$ cat src/rtl/lut_pkg.sv
// Shared types and sizing helpers for the LUT configuration loader.
// The loader FSM walks IDLE -> LOAD -> RUN; DEPTH is always a power of two.
package lut_pkg;

    typedef enum logic [1:0] {
        IDLE = 2'd0,
        LOAD = 2'd1,
        RUN  = 2'd2
    } lut_cfg_state_e;

    function automatic int lut_depth(input int control_width);
        return 1 << control_width;
    endfunction

endpackage

$ cat src/rtl/lut_cfg_mem.sv
// LUT storage: DEPTH x DATA_WIDTH register array, one synchronous write port
// and one combinational read port. Contents are deliberately never reset.
module lut_cfg_mem
    import lut_pkg::*;
#(
    parameter int DATA_WIDTH    = 4,
    parameter int CONTROL_WIDTH = 4
) (
    input  logic                     clock,
    input  logic                     wr_en,
    input  logic [CONTROL_WIDTH-1:0] wr_addr,
    input  logic [DATA_WIDTH-1:0]    wr_data,
    input  logic [CONTROL_WIDTH-1:0] rd_addr,
    output logic [DATA_WIDTH-1:0]    rd_data
);

    localparam int DEPTH = lut_depth(CONTROL_WIDTH);

    logic [DATA_WIDTH-1:0] mem [DEPTH];

    always_ff @(posedge clock) begin
        if (wr_en) begin
            mem[wr_addr] <= wr_data;
        end
    end

    assign rd_data = mem[rd_addr];

endmodule

$ cat src/rtl/lut_cfg_loader.sv
// Loads a DEPTH-entry LUT from a valid/ready config stream, then serves
// registered lookups (select + entry) to a downstream mux tree.
module lut_cfg_loader
    import lut_pkg::*;
#(
    parameter int DATA_WIDTH    = 4,
    parameter int CONTROL_WIDTH = 4
) (
    input  logic                     clock,
    input  logic                     reset,
    input  logic                     cfg_start,
    input  logic                     cfg_valid,
    input  logic [DATA_WIDTH-1:0]    cfg_data,
    output logic                     cfg_ready,
    input  logic                     sel_valid,
    input  logic [CONTROL_WIDTH-1:0] sel_in,
    output logic [CONTROL_WIDTH-1:0] S,
    output logic [DATA_WIDTH-1:0]    data_out,
    output logic                     out_valid,
    output logic [CONTROL_WIDTH-1:0] load_addr,
    output logic                     loaded
);

    lut_cfg_state_e state, state_next;

    logic [CONTROL_WIDTH-1:0] addr_p0;
    logic                     loaded_p0;
    logic                     wr_en;
    logic                     last_word;
    logic                     lookup;
    logic [DATA_WIDTH-1:0]    rd_data;

    logic [CONTROL_WIDTH-1:0] sel_p1;
    logic [DATA_WIDTH-1:0]    data_p1;
    logic                     vld_p1;

    // cfg_start always wins: it discards a coincident config word or lookup.
    assign cfg_ready = (state == LOAD);
    assign wr_en     = cfg_ready && cfg_valid && !cfg_start;
    assign last_word = wr_en && (addr_p0 == '1);
    assign lookup    = (state == RUN) && sel_valid && !cfg_start;

    always_comb begin
        state_next = state;
        case (state)
            IDLE:    if (cfg_start) state_next = LOAD;
            LOAD:    if (cfg_start) state_next = LOAD;
                     else if (last_word) state_next = RUN;
            RUN:     if (cfg_start) state_next = LOAD;
            default: state_next = IDLE;
        endcase
    end

    // ---- stage p0: control state, write address, loaded flag ----
    always_ff @(posedge clock or posedge reset) begin
        if (reset) begin
            state     <= IDLE;
            addr_p0   <= '0;
            loaded_p0 <= 1'b0;
        end else begin
            state <= state_next;
            if (cfg_start) begin
                addr_p0   <= '0;
                loaded_p0 <= 1'b0;
            end else if (wr_en) begin
                addr_p0 <= addr_p0 + CONTROL_WIDTH'(1);
                if (last_word) begin
                    loaded_p0 <= 1'b1;
                end
            end
        end
    end

    lut_cfg_mem #(
        .DATA_WIDTH    (DATA_WIDTH),
        .CONTROL_WIDTH (CONTROL_WIDTH)
    ) u_mem (
        .clock   (clock),
        .wr_en   (wr_en),
        .wr_addr (addr_p0),
        .wr_data (cfg_data),
        .rd_addr (sel_in),
        .rd_data (rd_data)
    );

    // ---- stage p1: registered lookup result, held while idle ----
    always_ff @(posedge clock or posedge reset) begin
        if (reset) begin
            sel_p1  <= '0;
            data_p1 <= '0;
            vld_p1  <= 1'b0;
        end else begin
            vld_p1 <= lookup;
            if (lookup) begin
                sel_p1  <= sel_in;
                data_p1 <= rd_data;
            end
        end
    end

    assign S         = sel_p1;
    assign data_out  = data_p1;
    assign out_valid = vld_p1;
    assign load_addr = addr_p0;
    assign loaded    = loaded_p0;

endmodule
$ cat config.mk
export PLATFORM = asap7
export DESIGN_NAME = lut_cfg_loader
export DESIGN_NICKNAME = d
export VERILOG_FILES = /design/src/rtl/lut_pkg.sv /design/src/rtl/lut_cfg_mem.sv /design/src/rtl/lut_cfg_loader.sv
export SDC_FILE = /design/constraint.sdc
export NUM_CORES = 1
export LEC_CHECK = 0
export ABC_AREA = 1
export CAP_MARGIN = 0
export CORE_ASPECT_RATIO = 1.1
export CORE_UTILIZATION = 40
export CORNER = WC
export CTS_CLUSTER_DIAMETER = 10
export DETAILED_ROUTE_END_ITERATION = 8
export DONT_BUFFER_PORTS = 1
export GPL_TIMING_DRIVEN = 1
export HOLD_SLACK_MARGIN = 10.0
export SKIP_LAST_GASP = 1
export SLEW_MARGIN = 20
export SYNTH_ARGS = -nofsm -noshare
export SYNTH_HDL_FRONTEND = slang
export SYNTH_HIERARCHICAL = 1
export SYNTH_MINIMUM_KEEP_SIZE = 0
export SYNTH_SLANG_ARGS = --single-unit
$ cat constraint.sdc
# times in ps, capacitances in fF
create_clock -name clock -period 860 [get_ports clock]
set_input_delay 43 -clock clock [delete_from_list [all_inputs] [get_ports clock]]
set_output_delay 43 -clock clock [all_outputs]
set_load 5 [all_outputs]
==> Word-level counts from Yosys, hierarchy flattened <==
Memory sizes are Yosys's and may differ from the RTL's. A register that Yosys moved wholly into a read port is not among the register bits.
Cells that the tools add are included.
Widths: inputs -> output; s select.
{ "op_classes": {"addsub": 1, "mul": 0, "div": 0, "magnitude_cmp": 0, "eq_ne": 5, "shifts": 0, "muxes": 11, "bitwise": 0, "reduce_logical": 12} }
{ "op_table": {"columns": ["operator", "n"], "rows": [
  ["$mux 4", 2],
  ["$mux 2", 3],
  ["$logic_and 1x1->1", 5],
  ["$mux 1", 5],
  ["$add 4x1->4 const B", 1],
  ["$eq 4x4->1 const B", 1],
  ["$pmux 2 s2", 1],
  ["$reduce_and 2->1", 2],
  ["$reduce_bool 2->1", 2],
  ["$ne 3x2->1 const B", 1],
  ["$eq 2x1->1 const B", 1],
  ["$eq 2x2->1 const B", 1],
  ["$logic_not 2->1", 1],
  ["$ne 2x1->1 const B", 1],
  ["$reduce_or 2->1", 1],
  ["$logic_not 1->1", 1]
]} }
{ "word_totals": {"ff_bits": 12, "latchBits": 0, "mem_bits_rw": 64, "mem_bits_ro": 0, "mem_count": 1} }
{ "mem_list": {"columns": ["name", "depth", "word_bits", "rd", "rd_ports_with_merged_regs", "wr", "line", "rtl"], "rows": [
  ["u_mem.mem", 16, 4, 1, 1, 1, "lut_cfg_mem.sv:19", "logic [DATA_WIDTH-1:0] mem [DEPTH];"]
]} }

==> Longest topological paths before layout <==
Gate-level depths: netlist of the first run.
{ "logic_depth": {"ltp_word": 7, "mapped_depth": 10, "depth_no_buf": 8} }

==> Modules after synthesis <==
The synthesis of the first run kept the hierarchy.
{ "modules_own_cells": {"columns": ["module", "instances", "cells_per_inst", "area_each_um2", "seq_area_each_um2"], "rows": [
  ["lut_cfg_mem", 1, 372, 50.214, 18.662],
  ["lut_cfg_loader", 1, 81, 11.985, 6.065]
]} }

==> Worst setup path after synthesis of the first run <==
Ideal clock, no wire load.
{ "synth_timing": {"kind": "register to register", "startpoint": "reg addr_p0[2], in the netlist load_addr[2]", "endpoint": "mem u_mem.mem[6][2]", "setup_ps": 29.9, "arrival_ps": 392.9, "required_ps": 830.1, "setup_slack_ps": 437.2, "path_stages_with_launch": 8, "path_buffers": 1, "path_cell_list": "DFFASRHQNx1 -> INVx1 -> INVx1 -> NOR2x2 -> AND4x1 -> BUFx6f -> NAND2x1 -> OAI21x1"} }
{ "synth_lines": {"columns": ["element", "line", "rtl"], "rows": [
  ["start: declaration", "lut_cfg_loader.sv:26", "logic [CONTROL_WIDTH-1:0] addr_p0;"],
  ["start signal: assignment", "lut_cfg_loader.sv:66", "addr_p0 <= addr_p0 + CONTROL_WIDTH'(1);"],
  ["end: declaration", "lut_cfg_mem.sv:19", null]
]} }
No word-level cell before the write port.

==> Worst setup path in the final report of the first run <==
{ "layout_timing": {"startpoint": "reg addr_p0[2], in the netlist load_addr[2]", "endpoint": "mem u_mem.mem[6][1]"} }
No word-level cell before the write port.

==> metrics.md, run 1 <==
| Metric | Value |
|---|---|
| Total of endpoints with negative setup slack in the final report | `0` |
| Final min period | `~480 ps` |
| Via count of the first global-routing pass | `about 3600` |
| Final-layout setup total negative slack | `0 ps` |
| Max cap viols | `0` |
| Final period util | `0.5539` |
| Total wire length after detailed routing | `1088 µm` |
| DPL Wire Length | `approximately 740 µm` |
| Number of instances in the synthesized netlist | `~450` |
| Crit-path slowest cell | `DFFASRHQNx1` |
| IO buf count | `0` |
| Share of post-route cells with drive strength above 1 | `0.2037` |
| I/O pins | `28` |
| Unrepaired setup endpoints after global routing | `no` |
| Detailed-router iteration count before antenna repair | `3` |
| Count of warnings emitted by yosys | `33` |
| Clock-pin slew reported for the worst setup and hold paths after clock tree synthesis | `37 ps` |
| Worst slack at placement | `roughly 390 ps` |
| Layout Area Growth over Synthesis | `5.931%` |
| Worst r2r path cells | `6` |
| Global-route wire length before repair | `around 1800 µm` |
| Clock Latency Late Sink | `~92 ps` |
| CP Class | `flop to flop` |
| Routability-driven placement congestion ratio | `approximately 0.54` |
| Share of synthesized area occupied by flip-flops and latches | `0.3976` |
| Kind of end point of the critical path | `flop` |
| Highest cell delay on the worst timing path | `roughly 110 ps` |
| Req. time, crit path | `between 900 and 1000 ps` |
| Antenna fix cells | `0` |
| Largest buffer count on any clock path | `2` |
| Number of rows created at floorplan | `48` |
| Power Dens Cells | `roughly 2700 mW/mm²` |
| Crit path DAT | `~550 ps` |
| Max Freq | `2099 MHz` |
| Max-slew headroom at the worst pin | `0.4069` |
| Number of synthesized register bits | `80` |
| H-tree lvl count | `3` |
| Most instantiated flip-flop cell in the synthesis netlist | `DFFHQNx1` |
| Avg Inst Size Synth | `between 0.1 and 0.15 µm²` |
| DR WL/cell | `1.869 µm` |
| Die H | `approximately 15 µm` |
| PostCTS Resize Cnt | `0` |
| Classification of the worst-slack hold path | `input port to flop` |
| Die width | `13.89 µm` |
| Most frequent CP cell | `INVx1` |
| IR drop worst, VDD | `about 0.64 mV` |
| Initial DRC count | `52` |
| Static Leak | `0.7207 µW` |
| Core utilization of the finished layout | `0.4299` |
| Fin cells | `a little under 600` |
| Count of placed standard cells including taps | `approximately 540` |
| Count of cell types in the netlist | `29` |
| Final Power | `around 180 µW` |
| Final Max Tran Viols | `0` |
| Clock sink count | `80` |
| GR Overflow Total | `0` |
| Async S/R FF share, synth | `0.2000` |
| Slew @ Worst Pin | `roughly 190 ps` |
| Synthesized cell area | `between 60 and 70 µm²` |
| Via/cell ratio | `roughly 6.4` |
| Slack of the critical path | `383.7 ps` |
| DRC Markers | `0` |
| TritonCTS clock tree | `built` |
| Post-layout net count | `494` |
| Footprint of the multi-input gates | `32.16 µm²` |
| Cell depth of the worst hold path | `6` |
| TritonCTS Buffers | `9` |
| Clock root cell | `BUFx4` |
| Cell breakdown of the critical path | `INVx1 -> INVx1 -> NOR2x2 -> AND4x1 -> NAND2x1 -> OAI21x1` |
| Initial standard-cell utilization of the core | `0.4058` |
| Combined flip-flop and latch cell area | `around 25 µm²` |
| Clock Skews | `around 5.7 ps` |
| Gr usage total | `0.06824` |
| Maximum fanout encountered on the critical timing path | `8` |
| Total via count after detailed routing | `3699` |
| Final Hold Violating Endpoints | `0` |
| Pin count of the biggest net entering global routing | `33` |
| Filler Cell Count | `between 700 and 800` |
| Sort of element at the start of the critical path | `flop` |
| Core ar. | `approximately 150 µm²` |
| Setup Fix Bufs, Post-CTS | `0` |
| Routed Antenna Nets | `0` |
| Result of the run | `complete, no violations` |
| Die Area | `209.4 µm²` |
## final cells by class
type | count | share of cell area
well taps | 96 | 0.04249
flip-flops and latches | 80 | 0.3753
clock buffers | 12 | 0.02080
multi-input cells | 308 | 0.4882
repair buffers | 27 | 0.02987
tie cells | 16 | 0.01062
inverters | 39 | 0.02788
clock inverters | 4 | 0.004868
## worst max-delay path, delay by kind of cell (launching register included)
kind / cells / cell delay, ps
buffers and inverters: 2 / 156
flip-flops: 1 / 112
AO/OA/AOI/OAI: 1 / 17
AND/OR/NAND/NOR: 3 / 168
## cell families after synthesis
group	synth area share
DFF	0.3976
and+or+nand+nor	0.2421
buffers and inverters	0.08462
xor gates and xnor gates	0.005157
AOI/OAI and AO/OA	0.2698
other	0.0007032
## layer usage
metal,wire length (µm),track usage,up-vias,part of all wire
M1,-,-,1498,-
M2,457,0.1597,2046,0.42
M6,0,0,0,0
M3,544,0.1357,115,0.50
M7,0,0,-,0
M4,52,0.01459,40,0.048
M5,35,0.02229,0,0.032
## worst paths after layout
kind,from,end,slack (ps)
setup / recovery,load_addr[2],u_mem/mem[6][1],384
hold / removal,sel_in[2],data_out[2],17
setup reg to reg,load_addr[2],u_mem/mem[6][1],384
hold reg to reg,u_mem/mem[2][1],u_mem/mem[2][1],76
max in group asynchronous,reset,load_addr[3],804
min in group asynchronous,reset,S[2],17
## placed cells by master (no fill, tap or decap), types with 2 or more instances in the layout
| master | instances |
|---|---|
| NOR2x2 | 5 |
| OAI21x1 | 72 |
| NOR2x1 | 15 |
| BUFx2 | 28 |
| DFFHQNx1 | 64 |
| AND2x2 | 8 |
| INVx2 | 2 |
| INVx3 | 4 |
| AOI21x1 | 45 |
| INVx1 | 34 |
| AND2x4 | 9 |
| OA21x2 | 21 |
| AO21x1 | 8 |
| AND4x1 | 3 |
| DFFASRHQNx1 | 16 |
| BUFx4 | 9 |
| INVx4 | 3 |
| XOR2x2 | 2 |
| OAI22x1 | 2 |
| TIEHIx1 | 16 |
| NAND2x1 | 110 |
| NAND2x2 | 4 |
## registers in the layout, indices dropped and copies added, names as in the netlist
register and count:
u_mem/mem 64, S 4, data_out 4, load_addr 4, state 2, loaded 1
out_valid 1
## timing repair
action                     4_1_cts  5_1_grt
setup endpoints to repair        0        0
hold endpoints to repair        96        1
hold buffers                    26        1
## stage by stage
stage	cell area, µm²	hold slack [ps]
floorplan	62.85	32.64
global placement	62.23	33.71
detailed placement	62.23	33.85
CTS	65.81	10.94
global route	65.89	13.67
finish	65.89	16.61
## synthesized netlist by cell type (2+ instances only)
master,count,area share
BUFx2,9,0.011
OAI21x1,72,0.14
AND4x1,3,0.0049
INVx1,34,0.024
BUFx3,2,0.0028
BUFx6f,8,0.019
AND2x4,9,0.021
INVx2,2,0.0019
XOR2x2,2,0.0052
INVx3,2,0.0023
AO21x1,8,0.011
NAND2x2,4,0.0094
NOR2x2,5,0.012
BUFx12f,5,0.021
AND2x2,8,0.011
OA21x2,21,0.034
OAI22x1,2,0.0047
DFFHQNx1,64,0.30
AOI21x1,45,0.084
NAND2x1,110,0.15
DFFASRHQNx1,16,0.098
NOR2x1,15,0.021
## report_power, final
group	internal [µW]	switching (µW)	leakage, µW
clock network	24.2	29.9	0.0283
logic	10.6	14.7	0.446
registers	94.4	5.97	0.247
total	129	50.5	0.721
No activity file was read; power rests on OpenSTA's default activity.
==> run 2, diff against run 1 <==
==> constraint.sdc (replaced) <==
# times in ps, capacitances in fF
create_clock -name clock -period 459 [get_ports clock]
set_input_delay 22.95 -clock clock [delete_from_list [all_inputs] [get_ports clock]]
set_output_delay 22.95 -clock clock [all_outputs]
set_load 5 [all_outputs]
==> metrics.md, run 2 (same netlist as run 1, synthesis figures left out) <==
| Metric | Value |
|---|---|
| Result of the run | `complete, no violations` |
| Initial DRC count | `44` |
| Crit path DAT | `482 ps` |
| Via/cell ratio | `6.383` |
| Combined flip-flop and latch cell area | `24.73 µm²` |
| Layout Area Growth over Synthesis | `8.299%` |
| DRC Markers | `0` |
| Clock root cell | `BUFx4` |
| Final min period | `between 400 and 500 ps` |
| Number of rows created at floorplan | `between 40 and 50` |
| Filler Cell Count | `about 770` |
| Footprint of the multi-input gates | `about 32 µm²` |
| Max Freq | `2438 MHz` |
| Detailed-router iteration count before antenna repair | `3` |
| I/O pins | `28` |
| IO buf count | `0` |
| Die Area | `roughly 210 µm²` |
| Kind of end point of the critical path | `flop` |
| Clock-pin slew reported for the worst setup and hold paths after clock tree synthesis | `roughly 39 ps` |
| Die width | `approximately 14 µm` |
| Routed M2 length | `roughly 460 µm` |
| GR Overflow Total | `0` |
| Final Hold Violating Endpoints | `0` |
| Clock sink count | `80` |
| Classification of the worst-slack hold path | `input port to flop` |
| Routed Antenna Nets | `0` |
| Routed wire length on M4 | `around 59 µm` |
| DPL Wire Length | `roughly 780 µm` |
| Unrepaired setup endpoints after global routing | `no` |
| Req. time, crit path | `between 500 and 600 ps` |
| Biggest register | `u_mem/mem` |
| PostCTS Resize Cnt | `0` |
| Total via count after detailed routing | `about 3800` |
| IR drop worst, VDD | `approximately 1.3 mV` |
| Pin count of the biggest net entering global routing | `33` |
| Final period util | `0.8937` |
| CP Class | `flop to flop` |
| Die H | `around 15 µm` |
| Clock Latency Late Sink | `93 ps` |
| Largest buffer count on any clock path | `2` |
| Most frequent cells in the layout | `110 x NAND2x1, 72 x OAI21x1, 64 x DFFHQNx1` |
| WL M3 | `between 600 and 700 µm` |
| Power Dens Cells | `between 5000 and 6000 mW/mm²` |
| Maximum fanout encountered on the critical timing path | `11` |
| Total wire length after detailed routing | `1170 µm` |
| Max cap viols | `0` |
| Final Max Tran Viols | `0` |
| Global-route wire length before repair | `~1900 µm` |
| Routability-driven placement congestion ratio | `between 0.5 and 0.6` |
| Setup Fix Bufs, Post-CTS | `0` |
| Final Power | `346.4 µW` |
| TritonCTS clock tree | `built` |
| Total of endpoints with negative setup slack in the final report | `0` |
| Share of post-route cells with drive strength above 1 | `0.2337` |
| Clock Skews | `approximately 5.0 ps` |
| DR WL/cell | `between 1.5 and 2 µm` |
| Post-layout net count | `~510` |
| Gr usage total | `0.07217` |
| Hold-fix buffers, CTS | `38` |
| Initial standard-cell utilization of the core | `0.4058` |
| Antenna fix cells | `0` |
| Slew @ Worst Pin | `about 170 ps` |
| Sort of element at the start of the critical path | `flop` |
| Final-layout setup total negative slack | `0 ps` |
| TritonCTS Buffers | `9` |
| Total cell area at the placement stage | `between 60 and 70 µm²` |
| Largest register FFs | `64` |
| Max-slew headroom at the worst pin | `0.4665` |
| Most frequent standard cell in the layout excluding fill and tap cells | `NAND2x1` |
| Core ar. | `roughly 150 µm²` |
| Static Leak | `0.7498 µW` |
| Via count of the first global-routing pass | `around 3700` |
| Post-layout instance area | `around 67 µm²` |
| H-tree lvl count | `3` |
-- run 2: critical path, cell delays in order, from the launching register on --
cell and delay, ps:
DFFASRHQNx1 117, NAND2x1 31, NOR2x2 44, AND3x1 73, AND2x4 55, NAND2x1 17, BUFx2 35, OAI21x1 11
-- run 2: power by group --
| part | internal (µW) | switching (µW) |
|---|---|---|
| Combinational | 21.2 | 30.1 |
| Clock | 49.2 | 57.4 |
| Sequential | 177 | 11.1 |
-- run 2: metal layers --
metal,global-route usage,vias to the layer above,part of all wire
M7,0,-,0
M6,0,0,0
M5,0.02406,0,0.031
M4,0.01288,35,0.050
M3,0.1536,128,0.52
M2,0.1588,2137,0.39
M1,-,1536,-
-- run 2: layout make-up --
cell class | count | area share
Multi-Input combinational cell | 308 | 0.4775
Sequential cell | 80 | 0.3671
Tie cell | 16 | 0.01039
Clock inverter | 4 | 0.004545
Timing Repair Buffer | 46 | 0.04978
Inverter | 39 | 0.02727
Clock buffer | 12 | 0.02186
Tap cell | 96 | 0.04156
-- run 2: worst paths after layout --
check | from | to | slack [ps] | depth (start not counted)
worst min register to register | u_mem/mem[10][0] | u_mem/mem[10][0] | 76 | 1
min in group asynchronous | reset | data_out[0] | 22 | 5
worst max-delay path | state[1] | u_mem/mem[8][3] | 49 | 7
max in group asynchronous | reset | load_addr[1] | 396 | 5
worst min-delay path | sel_in[0] | data_out[1] | 12 | 7
worst max register to register | state[1] | u_mem/mem[8][3] | 49 | 7
-- run 2: through the flow --
stage / utilization / hold slack [ps] / setup slack (ps) / cells
finish: 0.4395 / 11.76 / 48.80 / 601
global route: 0.4395 / 10.87 / 32.50 / 601
CTS: 0.4390 / 10.19 / 49.16 / 600
detailed placement: 0.4093 / 14.37 / 55.94 / 546
global placement: 0.4093 / 13.98 / 59.32 / 546
floorplan: - / 12.59 / 36.17 / 468
==> run 3, diff against run 2 <==
--- a/config.mk
+++ b/config.mk
@@ -6,13 +6,13 @@
 export NUM_CORES = 1
 export LEC_CHECK = 0
 export ABC_AREA = 1
+export BUFFER_PORTS_ARGS = -buffer_cell BUFx2_ASAP7_75t_R
 export CAP_MARGIN = 0
 export CORE_ASPECT_RATIO = 1.1
 export CORE_UTILIZATION = 40
 export CORNER = WC
 export CTS_CLUSTER_DIAMETER = 10
 export DETAILED_ROUTE_END_ITERATION = 8
-export DONT_BUFFER_PORTS = 1
 export GPL_TIMING_DRIVEN = 1
 export HOLD_SLACK_MARGIN = 10.0
 export SKIP_LAST_GASP = 1
==> metrics.md, run 3 (same netlist as run 1, synthesis figures left out) <==
| Metric | Value |
|---|---|
| Routability-driven placement congestion ratio | `between 0.5 and 0.6` |
| Max cap viols | `0` |
| Setup Fix Bufs, Post-CTS | `0` |
| WL M3 | `569 µm` |
| Biggest register | `u_mem/mem` |
| DRC Markers | `0` |
| Proportion of total power due to net switching | `0.2769` |
| Clock Skews | `approximately 5.6 ps` |
| PostCTS Resize Cnt | `0` |
| Number of rows created at floorplan | `48` |
| Power Dens Cells | `roughly 5200 mW/mm²` |
| Die H | `15.08 µm` |
| Largest buffer count on any clock path | `2` |
| TritonCTS Buffers | `9` |
| Core utilization of the finished layout | `0.4417` |
| Final Max Tran Viols | `0` |
| Result of the run | `complete, no violations` |
| Internal reg-to-reg setup slack | `~48 ps` |
| Hold-fix buffers, CTS | `16` |
| Internal Pwr Total | `~250 µW` |
| Routed Antenna Nets | `0` |
| I/O pins | `28` |
| Count of placed standard cells including taps | `572` |
| Unrepaired setup endpoints after global routing | `no` |
| Clock Latency Late Sink | `93 ps` |
| Clock sink count | `80` |
| Share of total power in the clock network | `0.310` |
| DR WL/cell | `approximately 1.9 µm` |
| Static Leak | `around 0.76 µW` |
| Pin count of the biggest net entering global routing | `33` |
| Crit path DAT | `between 400 and 500 ps` |
| Post-layout instance area | `just under 70 µm²` |
| GR Overflow Total | `0` |
| Total cell area at the placement stage | `around 65 µm²` |
| Total of endpoints with negative setup slack in the final report | `0` |
| Fin cells | `between 600 and 700` |
| DPL Wire Length | `roughly 800 µm` |
| Via/cell ratio | `approximately 6.3` |
| Slack of the critical path | `between 40 and 50 ps` |
| Combinational fraction of design power | `0.154` |
| Classification of the worst-slack hold path | `input port to flop` |
| Req. time, crit path | `around 530 ps` |
| Maximum fanout encountered on the critical timing path | `8` |
| Sw Pwr | `just under 100 µW` |
| Max-slew headroom at the worst pin | `0.3140` |
| Routed wire length on M4 | `about 50 µm` |
| Core ar. | `between 150 and 200 µm²` |
| Total via count after detailed routing | `roughly 3800` |
| Largest register FFs | `64` |
| H-tree lvl count | `3` |
| Routed M2 length | `between 400 and 500 µm` |
| TritonCTS clock tree | `built` |
| Most frequent cells in the layout | `110 x NAND2x1, 72 x OAI21x1, 64 x DFFHQNx1` |
| Post-layout net count | `between 500 and 600` |
| Global-route wire length before repair | `between 1500 and 2000 µm` |
| Clock-pin slew reported for the worst setup and hold paths after clock tree synthesis | `about 36 ps` |
| Die Area | `approximately 210 µm²` |
| Total wire length after detailed routing | `roughly 1100 µm` |
| IO buf count | `27` |
| CP Class | `flop to flop` |
| Worst slack at placement | `~50 ps` |
| Share of post-route cells with drive strength above 1 | `0.2382` |
| Final Hold Violating Endpoints | `0` |
| Initial DRC count | `50` |
| Sort of element at the start of the critical path | `flop` |
| Detailed-router iteration count before antenna repair | `3` |
| Final period util | `0.8958` |
| Max Freq | `2432 MHz` |
| Final-layout setup total negative slack | `0 ps` |
| Final min period | `a little over 400 ps` |
| Kind of end point of the critical path | `flop` |
| Initial standard-cell utilization of the core | `0.4058` |
| Via count of the first global-routing pass | `approximately 3600` |
| Layout Area Growth over Synthesis | `8.838%` |
| Die width | `about 14 µm` |
| Most frequent standard cell in the layout excluding fill and tap cells | `NAND2x1` |
| Sequential group share of total power | `0.536` |
| Gr usage total | `0.07020` |
| Clock root cell | `BUFx4` |
| Antenna fix cells | `0` |
| IR drop worst, VDD | `~1.1 mV` |
| Slew @ Worst Pin | `~220 ps` |
==> run 3: worst paths after layout <==
kind	depth (start not counted)	startpoint	to
worst max-delay path	6	load_addr[2]	u_mem/mem[6][1]
worst min register to register	1	u_mem/mem[2][1]	u_mem/mem[2][1]
max in group asynchronous	4	reset	load_addr[1]
min in group asynchronous	4	reset	out_valid
worst max register to register	6	load_addr[2]	u_mem/mem[6][1]
worst min-delay path	5	cfg_start	loaded
==> run 3: per-layer routing <==
layer | up-vias | share of wire | GRT usage
M5 | 0 | 0.032 | 0.02525
M7 | - | 0 | 0
M1 | 1542 | - | -
M6 | 0 | 0 | 0
M2 | 2097 | 0.42 | 0.1593
M3 | 107 | 0.51 | 0.1419
M4 | 38 | 0.044 | 0.01515
==> run 3: critical path, cell delays in order (launching register included) <==
cell and delay, ps:
DFFASRHQNx1 113, INVx1 58, INVx1 37, NOR2x2 30
AND4x1 99, NAND2x1 33, OAI21x1 17
==> run 3: stage by stage <==
stage               power, µW  hold WS, ps
floorplan               241.6        12.59
global placement        246.7        50.05
detailed placement      247.3        50.23
CTS                     353.7        12.93
global route            362.9        11.27
finish                  351.4        18.77
==> run 3: power groups by stage <==
stage / sequential [µW] / combinational [µW] / clock, µW
3_3_place_gp: 194 / 52.5 / 0
6_report: 188 / 54.1 / 109
4_1_cts: 188 / 54.6 / 111
3_5_place_dp: 194 / 52.8 / 0
5_1_grt: 189 / 57.4 / 116
2_1_floorplan: 193 / 48.2 / 0
==> run 3: layout make-up <==
cell class / count / area (µm²)
inverter: 39 / 1.837
tap: 96 / 2.799
tie: 16 / 0.6998
sequential: 80 / 24.73
timing repair buffer: 49 / 3.630
fill: 798 / 85.57
multi-input combinational: 308 / 32.16
clock inverter: 1 / 0.07290
clock buffer: 15 / 1.764
